$ cat config.mk
export PLATFORM = ihp-sg13g2
export DESIGN_NAME = muldiv_sequencer
export DESIGN_NICKNAME = d
export VERILOG_FILES = /design/src/rtl/muldiv_sequencer_pkg.sv /design/src/rtl/muldiv_div_step.sv /design/src/rtl/muldiv_sequencer.sv
export SDC_FILE = /design/constraint.sdc
export NUM_CORES = 2
export LEC_CHECK = 0
export ABC_AREA = 1
export ABC_CLOCK_PERIOD_IN_PS = 7800
export BUFFER_PORTS_ARGS = -buffer_cell sg13g2_buf_4
export CAP_MARGIN = 20
export CORE_ASPECT_RATIO = 0.75
export CORE_UTILIZATION = 40
export DETAILED_ROUTE_END_ITERATION = 10
export SYNTH_ARGS = -nofsm -noshare
export SYNTH_HDL_FRONTEND = slang
export SYNTH_SLANG_ARGS = --single-unit
$ cat constraint.sdc
create_clock -name i_clk -period 7.8 [get_ports i_clk]
set_input_delay 1.56 -clock i_clk [delete_from_list [all_inputs] [get_ports i_clk]]
set_output_delay 1.56 -clock i_clk [all_outputs]
set_load 0.01 [all_outputs]
$ cat src/rtl/muldiv_sequencer_pkg.sv
// Shared encodings and helpers for the RV32M multiply/divide sequencer.
// Latency: none (definitions only).
// Backpressure: none (definitions only).
// Optional feature macro used by the sequencer: MULDIV_EARLY_OUT_EN.
package muldiv_sequencer_pkg;

    // funct3 encodings of the M extension
    localparam logic [2:0] OP_MUL    = 3'd0;
    localparam logic [2:0] OP_MULH   = 3'd1;
    localparam logic [2:0] OP_MULHSU = 3'd2;
    localparam logic [2:0] OP_MULHU  = 3'd3;
    localparam logic [2:0] OP_DIV    = 3'd4;
    localparam logic [2:0] OP_DIVU   = 3'd5;
    localparam logic [2:0] OP_REM    = 3'd6;
    localparam logic [2:0] OP_REMU   = 3'd7;

    localparam int MUL_CYCLES_DEF = 2;
    localparam int DIV_ITERS      = 32;

    typedef enum logic [2:0] {
        S_IDLE = 3'd0,
        S_MUL  = 3'd1,
        S_DIV  = 3'd2,
        S_FIX  = 3'd3,
        S_DONE = 3'd4
    } state_e;

    // One latched M-extension request
    typedef struct packed {
        logic [2:0]  op;
        logic [31:0] a;
        logic [31:0] b;
    } req_t;

    // Divide by zero or signed overflow: the answer is known without iterating
    function automatic logic div_early(input logic [2:0] op, input logic [31:0] a,
                                       input logic [31:0] b);
        return op[2] && ((b == 32'd0) ||
                         (!op[0] && (a == 32'h8000_0000) && (b == 32'hFFFF_FFFF)));
    endfunction

    // RISC-V defined result for the early-out cases (op[1] selects remainder)
    function automatic logic [31:0] div_corner(input logic [2:0] op, input logic [31:0] a,
                                               input logic [31:0] b);
        if (b == 32'd0)
            return op[1] ? a : 32'hFFFF_FFFF;
        return op[1] ? 32'd0 : 32'h8000_0000;
    endfunction

endpackage

$ cat src/rtl/muldiv_div_step.sv
// One restoring-division iteration: shift in the next dividend bit, trial-subtract, restore.
// Latency: combinational.
// Backpressure: none; the sequencer decides when to register the outputs.
module muldiv_div_step (
    input  logic [31:0] i_rem,
    input  logic [31:0] i_quot,
    input  logic [31:0] i_divisor,
    output logic [31:0] o_rem,
    output logic [31:0] o_quot
);

    // 33-bit partial remainder: the stored remainder stays below the divisor,
    // so after a successful subtract it always fits back into 32 bits.
    logic [32:0] w_shift;
    logic [32:0] w_diff;
    logic        w_borrow;

    assign w_shift  = {i_rem, i_quot[31]};
    assign w_diff   = w_shift - {1'b0, i_divisor};
    assign w_borrow = w_diff[32];
    assign o_rem    = w_borrow ? w_shift[31:0] : w_diff[31:0];
    assign o_quot   = {i_quot[30:0], ~w_borrow};

endmodule

$ cat src/rtl/muldiv_sequencer.sv
// RV32M multiply/divide controller with start/busy/done handshake (optional MULDIV_EARLY_OUT_EN).
// Latency: multiply MUL_CYCLES+1, divide 34, early-out divide 1 cycle after accept.
// Backpressure: busy stalls the core; start only sampled in IDLE/DONE, abort cancels.
module muldiv_sequencer
    import muldiv_sequencer_pkg::*;
#(
    parameter int MUL_CYCLES = MUL_CYCLES_DEF
) (
    input  logic        i_clk,
    input  logic        i_rst,
    input  logic        i_start,
    input  logic [2:0]  i_op,
    input  logic [31:0] i_rs1_val,
    input  logic [31:0] i_rs2_val,
    input  logic        i_abort,
    output logic        o_busy,
    output logic        o_done,
    output logic [31:0] o_result
);

    state_e      r_state;
    req_t        r_req;
    logic [4:0]  r_cnt;
    logic [31:0] r_rem;
    logic [31:0] r_quot;
    logic [31:0] r_dvsr;
    logic        r_done;
    logic [31:0] r_result;

    logic        w_accept;
    logic        w_sgn_in;
    logic [31:0] w_a_mag;
    logic [31:0] w_b_mag;
    logic        w_early;
    logic [31:0] w_early_res;
    logic        w_a_sx;
    logic        w_b_sx;
    logic [63:0] w_prod;
    logic [31:0] w_mul_res;
    logic        w_sgn;
    logic        w_q_neg;
    logic        w_r_neg;
    logic [31:0] w_fix_res;
    logic [31:0] w_step_rem;
    logic [31:0] w_step_quot;

    assign w_accept = ((r_state == S_IDLE) || (r_state == S_DONE)) && i_start && !i_abort;
    assign o_busy   = w_accept || (r_state == S_MUL) || (r_state == S_DIV) || (r_state == S_FIX);
    assign o_done   = r_done;
    assign o_result = r_result;

    // Divider operand magnitudes at accept time (DIV/REM are signed: op[0]==0)
    assign w_sgn_in = !i_op[0];
    assign w_a_mag  = (w_sgn_in && i_rs1_val[31]) ? -i_rs1_val : i_rs1_val;
    assign w_b_mag  = (w_sgn_in && i_rs2_val[31]) ? -i_rs2_val : i_rs2_val;

`ifdef MULDIV_EARLY_OUT_EN
    assign w_early     = div_early(i_op, i_rs1_val, i_rs2_val);
    assign w_early_res = div_corner(i_op, i_rs1_val, i_rs2_val);
`else
    assign w_early     = 1'b0;
    assign w_early_res = 32'd0;
`endif

    // Multiplier: the 64-bit wrap-around product of the sign-extended operands
    // equals the low 64 bits of the 33x33 signed product.
    assign w_a_sx    = ((r_req.op == OP_MULH) || (r_req.op == OP_MULHSU)) && r_req.a[31];
    assign w_b_sx    = (r_req.op == OP_MULH) && r_req.b[31];
    assign w_prod    = {{32{w_a_sx}}, r_req.a} * {{32{w_b_sx}}, r_req.b};
    assign w_mul_res = (r_req.op == OP_MUL) ? w_prod[31:0] : w_prod[63:32];

    // Sign fix-up; x/0 keeps an all-ones quotient and the full dividend as remainder
    assign w_sgn     = !r_req.op[0];
    assign w_q_neg   = w_sgn && (r_req.a[31] ^ r_req.b[31]) && (r_req.b != 32'd0);
    assign w_r_neg   = w_sgn && r_req.a[31];
    assign w_fix_res = r_req.op[1] ? (w_r_neg ? -r_rem : r_rem)
                                   : (w_q_neg ? -r_quot : r_quot);

    muldiv_div_step u_div_step (
        .i_rem     (r_rem),
        .i_quot    (r_quot),
        .i_divisor (r_dvsr),
        .o_rem     (w_step_rem),
        .o_quot    (w_step_quot)
    );

    // Sequencer FSM: accept, iterate, fix up, pulse done with the registered result
    always_ff @(posedge i_clk or posedge i_rst) begin
        if (i_rst) begin
            r_state  <= S_IDLE;
            r_req    <= '0;
            r_cnt    <= '0;
            r_rem    <= '0;
            r_quot   <= '0;
            r_dvsr   <= '0;
            r_done   <= 1'b0;
            r_result <= '0;
        end else if (i_abort) begin
            r_state <= S_IDLE;
            r_done  <= 1'b0;
        end else begin
            case (r_state)
                S_IDLE, S_DONE: begin
                    r_done <= 1'b0;
                    if (i_start) begin
                        r_req <= '{op: i_op, a: i_rs1_val, b: i_rs2_val};
                        if (!i_op[2]) begin
                            r_state <= S_MUL;
                            r_cnt   <= 5'(MUL_CYCLES - 1);
                        end else if (w_early) begin
                            r_state  <= S_DONE;
                            r_done   <= 1'b1;
                            r_result <= w_early_res;
                        end else begin
                            r_state <= S_DIV;
                            r_cnt   <= 5'(DIV_ITERS - 1);
                            r_rem   <= '0;
                            r_quot  <= w_a_mag;
                            r_dvsr  <= w_b_mag;
                        end
                    end else begin
                        r_state <= S_IDLE;
                    end
                end
                S_MUL: begin
                    if (r_cnt == 5'd0) begin
                        r_state  <= S_DONE;
                        r_done   <= 1'b1;
                        r_result <= w_mul_res;
                    end else begin
                        r_cnt <= r_cnt - 5'd1;
                    end
                end
                S_DIV: begin
                    r_rem  <= w_step_rem;
                    r_quot <= w_step_quot;
                    if (r_cnt == 5'd0)
                        r_state <= S_FIX;
                    else
                        r_cnt <= r_cnt - 5'd1;
                end
                S_FIX: begin
                    r_state  <= S_DONE;
                    r_done   <= 1'b1;
                    r_result <= w_fix_res;
                end
                default: r_state <= S_IDLE;
            endcase
        end
    end

endmodule

$ cat ihp-sg13g2_excerpts/config.mk
# Excerpt of ihp-sg13g2/config.mk
# The design's config.mk overrides what is set with ?=.
export DONT_USE_CELLS += \
sg13g2_lgcp_1 \
sg13g2_sighold \
sg13g2_slgcp_1 \
sg13g2_dfrbp_2
export IO_PLACER_V ?= Metal2
export IO_PLACER_H ?= Metal3
export MIN_ROUTING_LAYER    ?= Metal2
export MAX_ROUTING_LAYER    ?= Metal5
$ cat ihp-sg13g2_excerpts/tech.lef
# Excerpt of ihp-sg13g2/lef/sg13g2_tech.lef
LAYER Metal2
  TYPE ROUTING ;
  DIRECTION VERTICAL ;
  PITCH 0.48 ;
  WIDTH 0.20 ;
END Metal2
LAYER Metal3
  TYPE ROUTING ;
  DIRECTION HORIZONTAL ;
  PITCH 0.42 ;
  WIDTH 0.20 ;
END Metal3
LAYER Metal4
  TYPE ROUTING ;
  DIRECTION VERTICAL ;
  PITCH 0.48 ;
  WIDTH 0.20 ;
END Metal4
LAYER Metal5
  TYPE ROUTING ;
  DIRECTION HORIZONTAL ;
  PITCH 0.42 ;
  WIDTH 0.20 ;
END Metal5
# Excerpt of ihp-sg13g2/lef/sg13g2_stdcell.lef
SITE CoreSite
  CLASS CORE ;
  SIZE 0.48 BY 3.78 ;
END CoreSite
$ cat ihp-sg13g2_excerpts/setRC.tcl
# Excerpt of ihp-sg13g2/setRC.tcl
# Resistance in kohm and capacitance in pF, per um of wire. Final timing uses extracted values instead.
set_layer_rc -layer Metal2 -resistance 2.53519E-03 -capacitance 1.69121E-04
set_layer_rc -layer Metal3 -resistance 1.54329E-03 -capacitance 1.82832E-04
set_layer_rc -layer Metal4 -resistance 6.31424E-04 -capacitance 1.66454E-04
set_layer_rc -layer Metal5 -resistance 6.84051E-04 -capacitance 8.57431E-05
set_wire_rc -signal -resistance 2.07259E-03 -capacitance 1.73072E-04
set_wire_rc -clock -resistance 2.48603E-03 -capacitance 1.44812E-04
$ cat ihp-sg13g2_excerpts/cells.lib
/* Excerpt of the cell library that the flow read, with its values unchanged. Cells: for some kinds
   of gate, the type with the most total area after synthesis. Some cells of the worst setup path
   after layout are included. Some of that path's arcs have their delay table, in full. Where
   several tables fit an arc's edges, the slowest sets its delay; tables that set no delay on this
   path are left out. Other cells, attributes and tables are omitted. */
/* ihp-sg13g2/lib/sg13g2_stdcell_typ_1p20V_25C.lib */
library (sg13g2_stdcell_typ_1p20V_25C) {
  delay_model : table_lookup;
  capacitive_load_unit (1,pf);
  leakage_power_unit : "1pW";
  time_unit : "1ns";
  voltage_unit : "1V";
  input_threshold_pct_fall : 50;
  input_threshold_pct_rise : 50;
  nom_temperature : 25;
  nom_voltage : 1.2;
  output_threshold_pct_fall : 50;
  output_threshold_pct_rise : 50;
  slew_lower_threshold_pct_fall : 20;
  slew_lower_threshold_pct_rise : 20;
  slew_upper_threshold_pct_fall : 80;
  slew_upper_threshold_pct_rise : 80;
  operating_conditions (sg13g2_stdcell_typ_1p20V_25C) {
    process : 1;
    temperature : 25;
    voltage : 1.2;
  }
  lu_table_template (TIMING_DELAY_7x7ds1) {
    variable_1 : input_net_transition;
    variable_2 : total_output_net_capacitance;
  }
  cell (sg13g2_a21oi_1) {
    area : 9.072;
    cell_leakage_power : 114.477;
    pin (Y) {
      direction : "output";
      function : "!((A1*A2)+B1)";
      max_capacitance : 0.3;
    }
    pin (A1) {
      direction : "input";
      capacitance : 0.00301392;
    }
    pin (A2) {
      direction : "input";
      capacitance : 0.00304949;
    }
    pin (B1) {
      direction : "input";
      capacitance : 0.00287829;
    }
  }
  cell (sg13g2_dfrbpq_1) {
    area : 48.9888;
    cell_leakage_power : 510.516;
    pin (Q) {
      direction : "output";
      function : "IQ";
      max_capacitance : 0.3;
    }
    pin (CLK) {
      direction : "input";
      capacitance : 0.00276968;
    }
    pin (D) {
      direction : "input";
      capacitance : 0.00141962;
    }
    pin (RESET_B) {
      direction : "input";
      capacitance : 0.00508666;
    }
    ff (IQ,IQN) {
      clear : "RESET_B'";
      clocked_on : "CLK";
      next_state : "D";
    }
  }
  cell (sg13g2_nand2_1) {
    area : 7.2576;
    cell_leakage_power : 81.2456;
    pin (Y) {
      direction : "output";
      function : "!(A*B)";
      max_capacitance : 0.3;
    }
    pin (A) {
      direction : "input";
      capacitance : 0.00288593;
    }
    pin (B) {
      direction : "input";
      capacitance : 0.00297812;
    }
  }
  cell (sg13g2_nand2_2) {
    area : 10.8864;
    pin (Y) {
      direction : "output";
      function : "!(A*B)";
      max_capacitance : 0.6;
      timing () {
        related_pin : "A";
        timing_sense : negative_unate;
        timing_type : combinational;
        cell_rise (TIMING_DELAY_7x7ds1) {
          index_1 ("0.0186, 0.0966, 0.174, 0.3294, 0.6408, 1.263, 2.5074");
          index_2 ("0.001, 0.0468, 0.078, 0.1296, 0.216, 0.36, 0.6");
          values ( \
            "0.0204448, 0.0866931, 0.130066, 0.201709, 0.321519, 0.521535, 0.854174", \
            "0.0389719, 0.129352, 0.17423, 0.246253, 0.366263, 0.566894, 0.898911", \
            "0.0479238, 0.162963, 0.213153, 0.287989, 0.408361, 0.608127, 0.94122", \
            "0.0586559, 0.215349, 0.278572, 0.365618, 0.493871, 0.696396, 1.0294", \
            "0.0700427, 0.290943, 0.376267, 0.490198, 0.644725, 0.866484, 1.20814", \
            "0.0791267, 0.387389, 0.510154, 0.665455, 0.870482, 1.14542, 1.53377", \
            "0.0791996, 0.503868, 0.678895, 0.90381, 1.19155, 1.56492, 2.05927" \
          );
        }
      }
    }
    pin (A) {
      direction : "input";
      capacitance : 0.00559162;
    }
    pin (B) {
      direction : "input";
      capacitance : 0.00571313;
    }
  }
  cell (sg13g2_nor3_1) {
    area : 9.072;
    pin (Y) {
      direction : "output";
      function : "!(A+B+C)";
      max_capacitance : 0.3;
      timing () {
        related_pin : "C";
        timing_sense : negative_unate;
        timing_type : combinational;
        cell_rise (TIMING_DELAY_7x7ds1) {
          index_1 ("0.0186, 0.0966, 0.174, 0.3294, 0.6408, 1.263, 2.5074");
          index_2 ("0.001, 0.0234, 0.039, 0.0648, 0.108, 0.18, 0.3");
          values ( \
            "0.05497, 0.255903, 0.392517, 0.618077, 0.995398, 1.62475, 2.67217", \
            "0.079928, 0.28532, 0.42247, 0.648649, 1.02742, 1.6559, 2.70405", \
            "0.0963977, 0.315647, 0.452484, 0.678887, 1.0568, 1.68655, 2.73439", \
            "0.11943, 0.375461, 0.516709, 0.74326, 1.12112, 1.75048, 2.79877", \
            "0.152682, 0.473243, 0.633798, 0.873176, 1.25466, 1.88333, 2.93113", \
            "0.200094, 0.611651, 0.809913, 1.09075, 1.50509, 2.14683, 3.19143", \
            "0.268871, 0.802406, 1.05985, 1.41127, 1.91209, 2.6306, 3.7215" \
          );
        }
      }
    }
    pin (A) {
      direction : "input";
      capacitance : 0.00301098;
    }
    pin (B) {
      direction : "input";
      capacitance : 0.00302226;
    }
    pin (C) {
      direction : "input";
      capacitance : 0.00289876;
    }
  }
  cell (sg13g2_xnor2_1) {
    area : 14.5152;
    pin (Y) {
      direction : "output";
      function : "!(A^B)";
      max_capacitance : 0.3;
      timing () {
        related_pin : "B";
        timing_sense : positive_unate;
        timing_type : combinational;
        when : "A";
        cell_fall (TIMING_DELAY_7x7ds1) {
          index_1 ("0.0186, 0.0966, 0.174, 0.3294, 0.6408, 1.263, 2.5074");
          index_2 ("0.001, 0.0234, 0.039, 0.0648, 0.108, 0.18, 0.3");
          values ( \
            "0.0719399, 0.16319, 0.226812, 0.332832, 0.510714, 0.807499, 1.30246", \
            "0.103958, 0.197621, 0.261463, 0.36738, 0.544958, 0.841922, 1.3369", \
            "0.124748, 0.219568, 0.283388, 0.389361, 0.566959, 0.863857, 1.35867", \
            "0.154555, 0.252014, 0.315671, 0.421833, 0.598694, 0.895938, 1.39053", \
            "0.19492, 0.296388, 0.360298, 0.466335, 0.643191, 0.939194, 1.43381", \
            "0.244924, 0.354675, 0.419307, 0.524735, 0.701758, 0.997893, 1.49123", \
            "0.304219, 0.432399, 0.497355, 0.60497, 0.782212, 1.07803, 1.5721" \
          );
        }
      }
    }
    pin (A) {
      direction : "input";
      capacitance : 0.00562179;
    }
    pin (B) {
      direction : "input";
      capacitance : 0.00508831;
    }
  }
  cell (sg13g2_xor2_1) {
    area : 14.5152;
    cell_leakage_power : 184.817;
    pin (X) {
      direction : "output";
      function : "(A^B)";
      max_capacitance : 0.3;
    }
    pin (A) {
      direction : "input";
      capacitance : 0.00574527;
    }
    pin (B) {
      direction : "input";
      capacitance : 0.00513561;
    }
  }
}
---- Word level (Yosys, flattened, before mapping) ----
Index checks and enable logic that the tools add are counted.
storage, ports and cells
  bits in read-only memories .............. 0
  output and inout port bits .............. 34
  logic and storage cells ................. 94
  memories ................................ 0
  bits in latches ......................... 0
  input bits .............................. 71
  RAM bits ................................ 0
  register bits ........................... 204
cells by class
  multipliers ............................. 1
  bitwise gates (word level) .............. 3
  order comparisons ....................... 0
  reductions and logical operators ........ 34
  add/subtract/negate cells ............... 6
  divide/modulo/power cells ............... 0
  muxes and demuxes ....................... 28
  equality and inequality tests ........... 12
  shifts and indexed selects .............. 0
operators with widths
  cell                                                  number
  two-way mux 32 bit                                    12
  case mux 32 bit (2 select lines)                      3
  negator 32 bit                                        4
  multiplier 33 x 33 -> 64 bit                          1
  subtractor 33 x 32 -> 33 bit                          1
  nonzero test 32 bit                                   1
  two-way mux 5 bit                                     3
  two-way mux 3 bit                                     4
  case mux 3 bit (4 select lines)                       1
  AND reduction 4 bit                                   3
  case mux 5 bit (2 select lines)                       1
  equality test 3 x 2 -> 1 bit (second input constant)  3
  logical AND 1 bit                                     9
  equality test 3 x 1 -> 1 bit (second input constant)  2
  zero test 3 bit                                       2
  != test 2 bit (second input constant)                 3
  != test 3 x 2 -> 1 bit (second input constant)        2
  AND reduction 3 bit                                   2
  nonzero test 2 bit                                    3
  zero test 5 bit                                       1
  logical OR 1 bit                                      5
  subtractor 5 x 1 -> 5 bit (second input constant)     1
  AND reduction 2 bit                                   2
  nonzero test 4 bit                                    1
  other kinds (9)                                       14

---- Logic depth before layout (Yosys ltp) ----
  depth in word-level cells ............... 7
  mapped depth ............................ 79
  mapped depth without buffers ............ 71

---- Hierarchy ----
Synthesis repeated with hierarchy kept, for this count alone.
unflattened totals
  cell total of the unflattened synthesis .. 9998
  area, all modules ....................... 104847.1 um^2
by module, submodules not included
  module            seq. area each (um^2)  cells each  instances  area an instance (um^2)
  muldiv_sequencer  9993.7                 9615        1          101313.1
  muldiv_div_step   0.0                    383         1          3534.0

---- Least setup slack after synthesis ----
Ideal clock, no wire load.
  kind .................................... reg-to-reg
  start ................................... register r_req[39] (netlist bit)
  end ..................................... register r_result[28] (netlist: o_result[28])
  slack ................................... 2.968 ns
  setup time .............................. 0.116 ns
  clock period less this slack ............ 4.832 ns
  required time ........................... 7.684 ns
  buffers on the path ..................... 9
  stages on the path, launching flop included .. 65
  data arrival time ....................... 4.715 ns
  cells stage by stage .................... dfrbpq_1 > buf_16 > buf_16 > nand2_2 > xnor2_1 > xnor2_1 > xor2_1 > xnor2_1 > xor2_1 > xnor2_1 > xnor2_1 > xor2_1 > nand2b_2 > buf_4 > nand3_1 > buf_8 > nand2_2 > nand2_1 > (+29 left out) > nand2b_2 > nand2_2 > nand2_2 > nand2_2 > nand2_2 > nand2_2 > nand2_2 > nand2_2 > nand2_2 > nand2_2 > nand2_2 > nand2_2 > nand2_2 > nand3_1 > nand2_2 > o21ai_1 > nand2_2 > nand2_2
between the ends
  word-level cells in the longest chain between the ends .. 4
ends and longest elaborated chain
  item                              RTL line                 RTL
  from (decl)                       muldiv_sequencer.sv:22   req_t r_req;
  from (signal assigned)            muldiv_sequencer.sv:106  r_req <= '{op: i_op, a: i_rs1_val, b: i_rs2_val};
  multiplier 33 x 33 -> 64 bit      muldiv_sequencer.sv:69   assign w_prod = {{32{w_a_sx}}, r_req.a} * {{32{w_b_sx}}, r_req.b};
  two-way mux 32 bit                muldiv_sequencer.sv:70   assign w_mul_res = (r_req.op == OP_MUL) ? w_prod[31:0] : w_prod[63:32];
  two-way mux 32 bit                muldiv_sequencer.sv:126  if (r_cnt == 5'd0) begin
  case mux 32 bit (2 select lines)  muldiv_sequencer.sv:102  case (r_state)
  to (signal assigned)              muldiv_sequencer.sv:113  r_result <= w_early_res;
  to (signal assigned)              muldiv_sequencer.sv:129  r_result <= w_mul_res;
  to (signal assigned)              muldiv_sequencer.sv:145  r_result <= w_fix_res;
  to (decl)                         muldiv_sequencer.sv:28   logic [31:0] r_result;
Every way passes these cells. The select of a mux whose other input is x is not followed.
A chain may end at the register's enable or synchronous reset.

---- Worst setup path after layout ----
  start ................................... register r_req[36] (netlist bit)
  end ..................................... register r_result[26] (netlist: o_result[26])
The elaborated chain is that of the path after synthesis.

---- The excerpt's cells in the synthesized netlist ----
instances and area
  cell type                      number  area of all instances (um^2)
  xor2_1                         1217    17665.0
  nand2_1                        1849    13419.3
  xnor2_1                        900     13063.7
  dfrbpq_1                       204     9993.7
  a21oi_1                        807     7321.1
  nand2_2                        168     1828.9
  nor3_1                         25      226.8
  types not in the excerpt (29)  4778    40830.1
  all cells                      9948    104348.6

---- Worst setup path after layout, arc by arc ----
With extracted wires. A load is pins plus wire; the timer also models wire resistance, so a delay can differ from the table's value at that load.
launch
  kind .................................... reg-to-reg
  clock arrival at the launching flip-flop .. 0.2546 ns
arc by arc
  cell type       pins      edge in and out  input wire delay (ns)  slew at the input (ns)  load (pF)  cell delay (ns)  output arrival (ns)
  dfrbpq_1        CLK -> Q  rise -> rise     0.0000                 0.0303                  0.1038     0.4481           0.7027
  buf_2           A -> X    rise -> rise     0.0012                 0.4219                  0.0745     0.2839           0.9878
  buf_1           A -> X    rise -> rise     0.0008                 0.1600                  0.0578     0.2610           1.2496
  nand2_1         B -> Y    rise -> fall     0.0008                 0.2398                  0.0093     0.1322           1.3826
  xnor2_1         B -> Y    fall -> fall     0.0001                 0.0888                  0.0060     0.1216           1.5043
  xnor2_1         B -> Y    fall -> rise     0.0000                 0.0580                  0.0111     0.1232           1.6276
  xnor2_1         B -> Y    rise -> rise     0.0001                 0.1234                  0.0171     0.1867           1.8144
  xor2_1          B -> X    rise -> rise     0.0002                 0.1740                  0.0043     0.1468           1.9614
  nand2b_1        B -> Y    rise -> fall     0.0000                 0.0768                  0.0195     0.1407           2.1021
  inv_1           A -> Y    fall -> rise     0.0002                 0.1261                  0.0071     0.0700           2.1723
  nand3_1         C -> Y    rise -> fall     0.0000                 0.0546                  0.0110     0.1309           2.3032
  nand3_1         B -> Y    fall -> rise     0.0001                 0.1139                  0.0181     0.1241           2.4273
  (+32 left out)  --        --               --                     --                      --         --               --
  nand2_2         A -> Y    rise -> fall     0.0003                 0.0549                  0.0074     0.0530           5.9802
  nand2_2         A -> Y    fall -> rise     0.0001                 0.0397                  0.0178     0.0520           6.0322
  nand2_2         A -> Y    rise -> fall     0.0002                 0.0581                  0.0067     0.0521           6.0846
  nand2_2         A -> Y    fall -> rise     0.0000                 0.0384                  0.0185     0.0528           6.1374
  nand2_2         A -> Y    rise -> fall     0.0001                 0.0628                  0.0153     0.0746           6.2121
  nand2_2         A -> Y    fall -> rise     0.0003                 0.0619                  0.0208     0.0651           6.2774
  nand2_2         A -> Y    rise -> fall     0.0003                 0.0630                  0.0102     0.0622           6.3399
  nand2_2         A -> Y    fall -> rise     0.0001                 0.0481                  0.0145     0.0496           6.3897
  nand2b_1        B -> Y    rise -> fall     0.0001                 0.0496                  0.0056     0.0678           6.4575
  and3_1          A -> X    fall -> fall     0.0001                 0.0488                  0.0136     0.1061           6.5637
  nor3_1          C -> Y    fall -> rise     0.0003                 0.0541                  0.0042     0.0950           6.6590
  o21ai_1         A2 -> Y   rise -> fall     0.0000                 0.1098                  0.0056     0.0872           6.7462
at the end point
  data arrival time ....................... 6.7462 ns
  required time ........................... 7.9252 ns
  slack ................................... 1.1790 ns

==> metrics.txt <==
outcome completed; Synth area leader xor2_1; root buffer cell buf_16; CP required ~7900 ps; vias in the first global route 59260; RR Startpoint r_req[36]; Final Setup Violations 0; total track usage between 10% and 20%; Worst Setup EP o_result[26]; startpoint type of the worst setup path flop; RePlAce Congestion roughly 0.51; R2R cell count 55; maximum clock rate 151.0 MHz; I/O pin count between 100 and 150; Core ar. ~260000 sq um; die height between 400 and 500 um; share of the synthesized area in the top cell type approximately 17%; global route overflow 0; mux share of post-synthesis cell area less than 1%; post-route ant nets 0; Ys Warns 1; xor/xnor cell area share of the yosys netlist around 29%; Max-slew headroom between 60% and 70%; total of max-cap violations 0; Hold Vio Cnt, Final 0; Port-buffer cells between 100 and 150; top cells by area, synth xor2_1 (17%), nand2_1 (13%), xnor2_1 (13%); Hold Crit Class reg2reg; share of layout cells above drive strength 1 roughly 3.7%; TritonCTS Buffers 31; # rows around 120; worst endpoint data arrival time between 6000 and 7000 ps; Mean Syn Cell Area between 10 and 15 sq um; Vias about 60000; most used cell, CP nand2_2; drt drc 0; Clk pin slew, worst setup/hold paths about 30 ps; Synth Register Bits ~200; Max stage delay on crit path around 450 ps; slowest stage cell on the critical path dfrbpq_1; largest net degree at the start of global routing 9; crit share post-route 84.88%; H-tree Lvls 2; unrepaired setup endpoints after global routing no; Clock Sink Count 204; Initial Util between 40 and 50%; cts repair resizes 0; crit path max fanout 8; DR WL Metal4 roughly 13 mm; # diodes 0; Metal3 wire len between 100 and 150 mm; Post-Synthesis Cells around 9900; synth-to-layout area growth 0.1949%; Layout Skew about 10 ps; detailed placement HPWL roughly 230 mm; initial antenna violation count 3; die area between 200000 and 300000 sq um; clock buffer depth 3; Cell Area, Synth ~100000 sq um; setup repair bufs after CTS 0; TAP cells 0; Core Util, Final between 40% and 50%; Critical Path End Type flop; Clock Latency Late Sink 260 ps; worst reg-to-reg setup slack ~1200 ps; Post-layout nets 10080; routed wire length 266.4 mm; max-fanout violation count 0; worst reg2reg endpoint o_result[26]; Worst Tran Pin Value around 930 ps; Crit Path Class reg2reg; WHS around 300 ps; first-pass GRT wire length approximately 400 mm; TritonRoute pass-1 iters 5; area fraction in compound gates after synthesis 16.21%; Post-CTS Hold Fix Bufs 0; post-synthesis simple-gate area fraction between 30 and 40%; sequential fraction of the synthesis area a little under a tenth; wire per inst ~27 um; fin crit period about 6600 ps; Via-to-Cell Ratio approximately 6.1; Net Count, Synth about 10000; Slew Limit Fails 0; initial DRC count around 3400; TritonCTS clock tree done; setup_tns 0 ps; Distinct cells, synth 36; WL Metal2 approximately 120 mm; main combinational cell family by area after synthesis simple AND/OR/NAND/NOR gates; Worst Setup SP r_req[36]; die width 624.8 um
[routing by layer]
metal	part of all wire, %	vias to the layer above	GRT usage, %
Metal5	0.18	-	0
Metal4	5.0	43	0.2544
Metal3	50	1828	20.83
Metal2	45	27880	23.42
Metal1	-	31060	-
[final cells by class]
type	count	area (sq um)
clock buffers	33	1497
clock inverters	1	10.89
fillers	17130	153900
inverters	1090	5964
multi-input cells	8101	82080
flip-flops and latches	204	9994
repair buffers	585	5011
[per-stage QoR]
stage	cell area (sq um)	cells	setup WS, ps
finish	104600	10010	1179
global route	104600	10010	619.8
CTS	104600	10010	1349
detailed placement	103000	9980	1371
global placement	103000	9980	1616
floorplan	104400	9948	2575
[registers in the layout (all words and copies together) (netlist names)]
| register | flops |
|---|---|
| o_done | 1 |
| r_quot | 32 |
| o_result | 32 |
| r_req | 67 |
| r_cnt | 5 |
| r_dvsr | 32 |
| r_rem | 32 |
| r_state | 3 |
[layout by cell type (no fill, tap or decap), drive strengths merged]
| master | instances |
|---|---|
| nand2 | 2017 |
| xor2 | 1217 |
| inv | 1091 |
| xnor2 | 900 |
| nor2 | 831 |
| a21oi | 818 |
| buf | 618 |
| o21ai | 568 |
| nand3 | 404 |
| nand2b | 335 |
| and2 | 319 |
| a21o | 265 |
| nor2b | 221 |
| dfrbpq | 204 |
| a22oi | 78 |
| nand3b | 66 |
| nor3 | 25 |
| or2 | 13 |
| nand4 | 8 |
| nor4 | 7 |
| a221oi | 5 |
| and3 | 2 |
| or4 | 1 |
| mux2 | 1 |
[Yosys cell counts]
| cell type | count |
|---|---|
| or2_1 | 12 |
| buf_8 | 43 |
| nor4_1 | 7 |
| nand2_2 | 168 |
| dfrbpq_1 | 204 |
| nor2_1 | 818 |
| xor2_1 | 1217 |
| inv_2 | 14 |
| nor2_2 | 13 |
| xnor2_1 | 900 |
| buf_2 | 121 |
| nand3_1 | 404 |
| a21oi_2 | 11 |
| nand2b_2 | 15 |
| nor2b_1 | 218 |
| buf_4 | 59 |
| nor3_1 | 25 |
| inv_4 | 1 |
| o21ai_1 | 568 |
| nor2b_2 | 3 |
| buf_16 | 25 |
| nand2_1 | 1849 |
| buf_1 | 305 |
| or2_2 | 1 |
| and2_1 | 319 |
| a221oi_1 | 5 |
| and3_1 | 2 |
| a22oi_1 | 78 |
| nand2b_1 | 320 |
| mux2_1 | 1 |
| or4_1 | 1 |
| inv_1 | 1075 |
| nand4_1 | 8 |
| a21oi_1 | 807 |
| a21o_1 | 265 |
| nand3b_1 | 66 |
[worst max-delay path: cells and delay by family, from the launching register on]
kind / cells / cell delay, ps
xor gates and xnor gates: 5 / 690
DFF: 1 / 450
and+or+nand+nor: 45 / 4520
AOI/OAI and AO/OA: 2 / 190
buffers and inverters: 3 / 610
[logic make-up (layout without fill, tap and decap cells)]
kind of cell              Yosys count  in the layout
and+or+nand+nor                  4249           4249
xor gates and xnor gates         2117           2117
buffers and inverters            1643           1709
AOI/OAI and AO/OA                1734           1734
muxes                               1              1
DFF                               204            204
[how the worst min path moves through the flow]
stage | slack (ps) | start | endpoint | cells after the start
2_1_floorplan | 280 | r_cnt[1] | r_cnt[1] | 2
3_3_place_gp | 280 | r_req[50] | r_req[50] | 2
3_5_place_dp | 290 | r_req[50] | r_req[50] | 2
4_1_cts | 300 | r_req[50] | r_req[50] | 2
5_1_grt | 310 | r_req[50] | r_req[50] | 2
6_report | 300 | o_result[6] | o_result[6] | 2
Power is left out: the tool's default activity adds up to more than one toggle a clock period on the data nets, which glitch-free logic cannot reach.
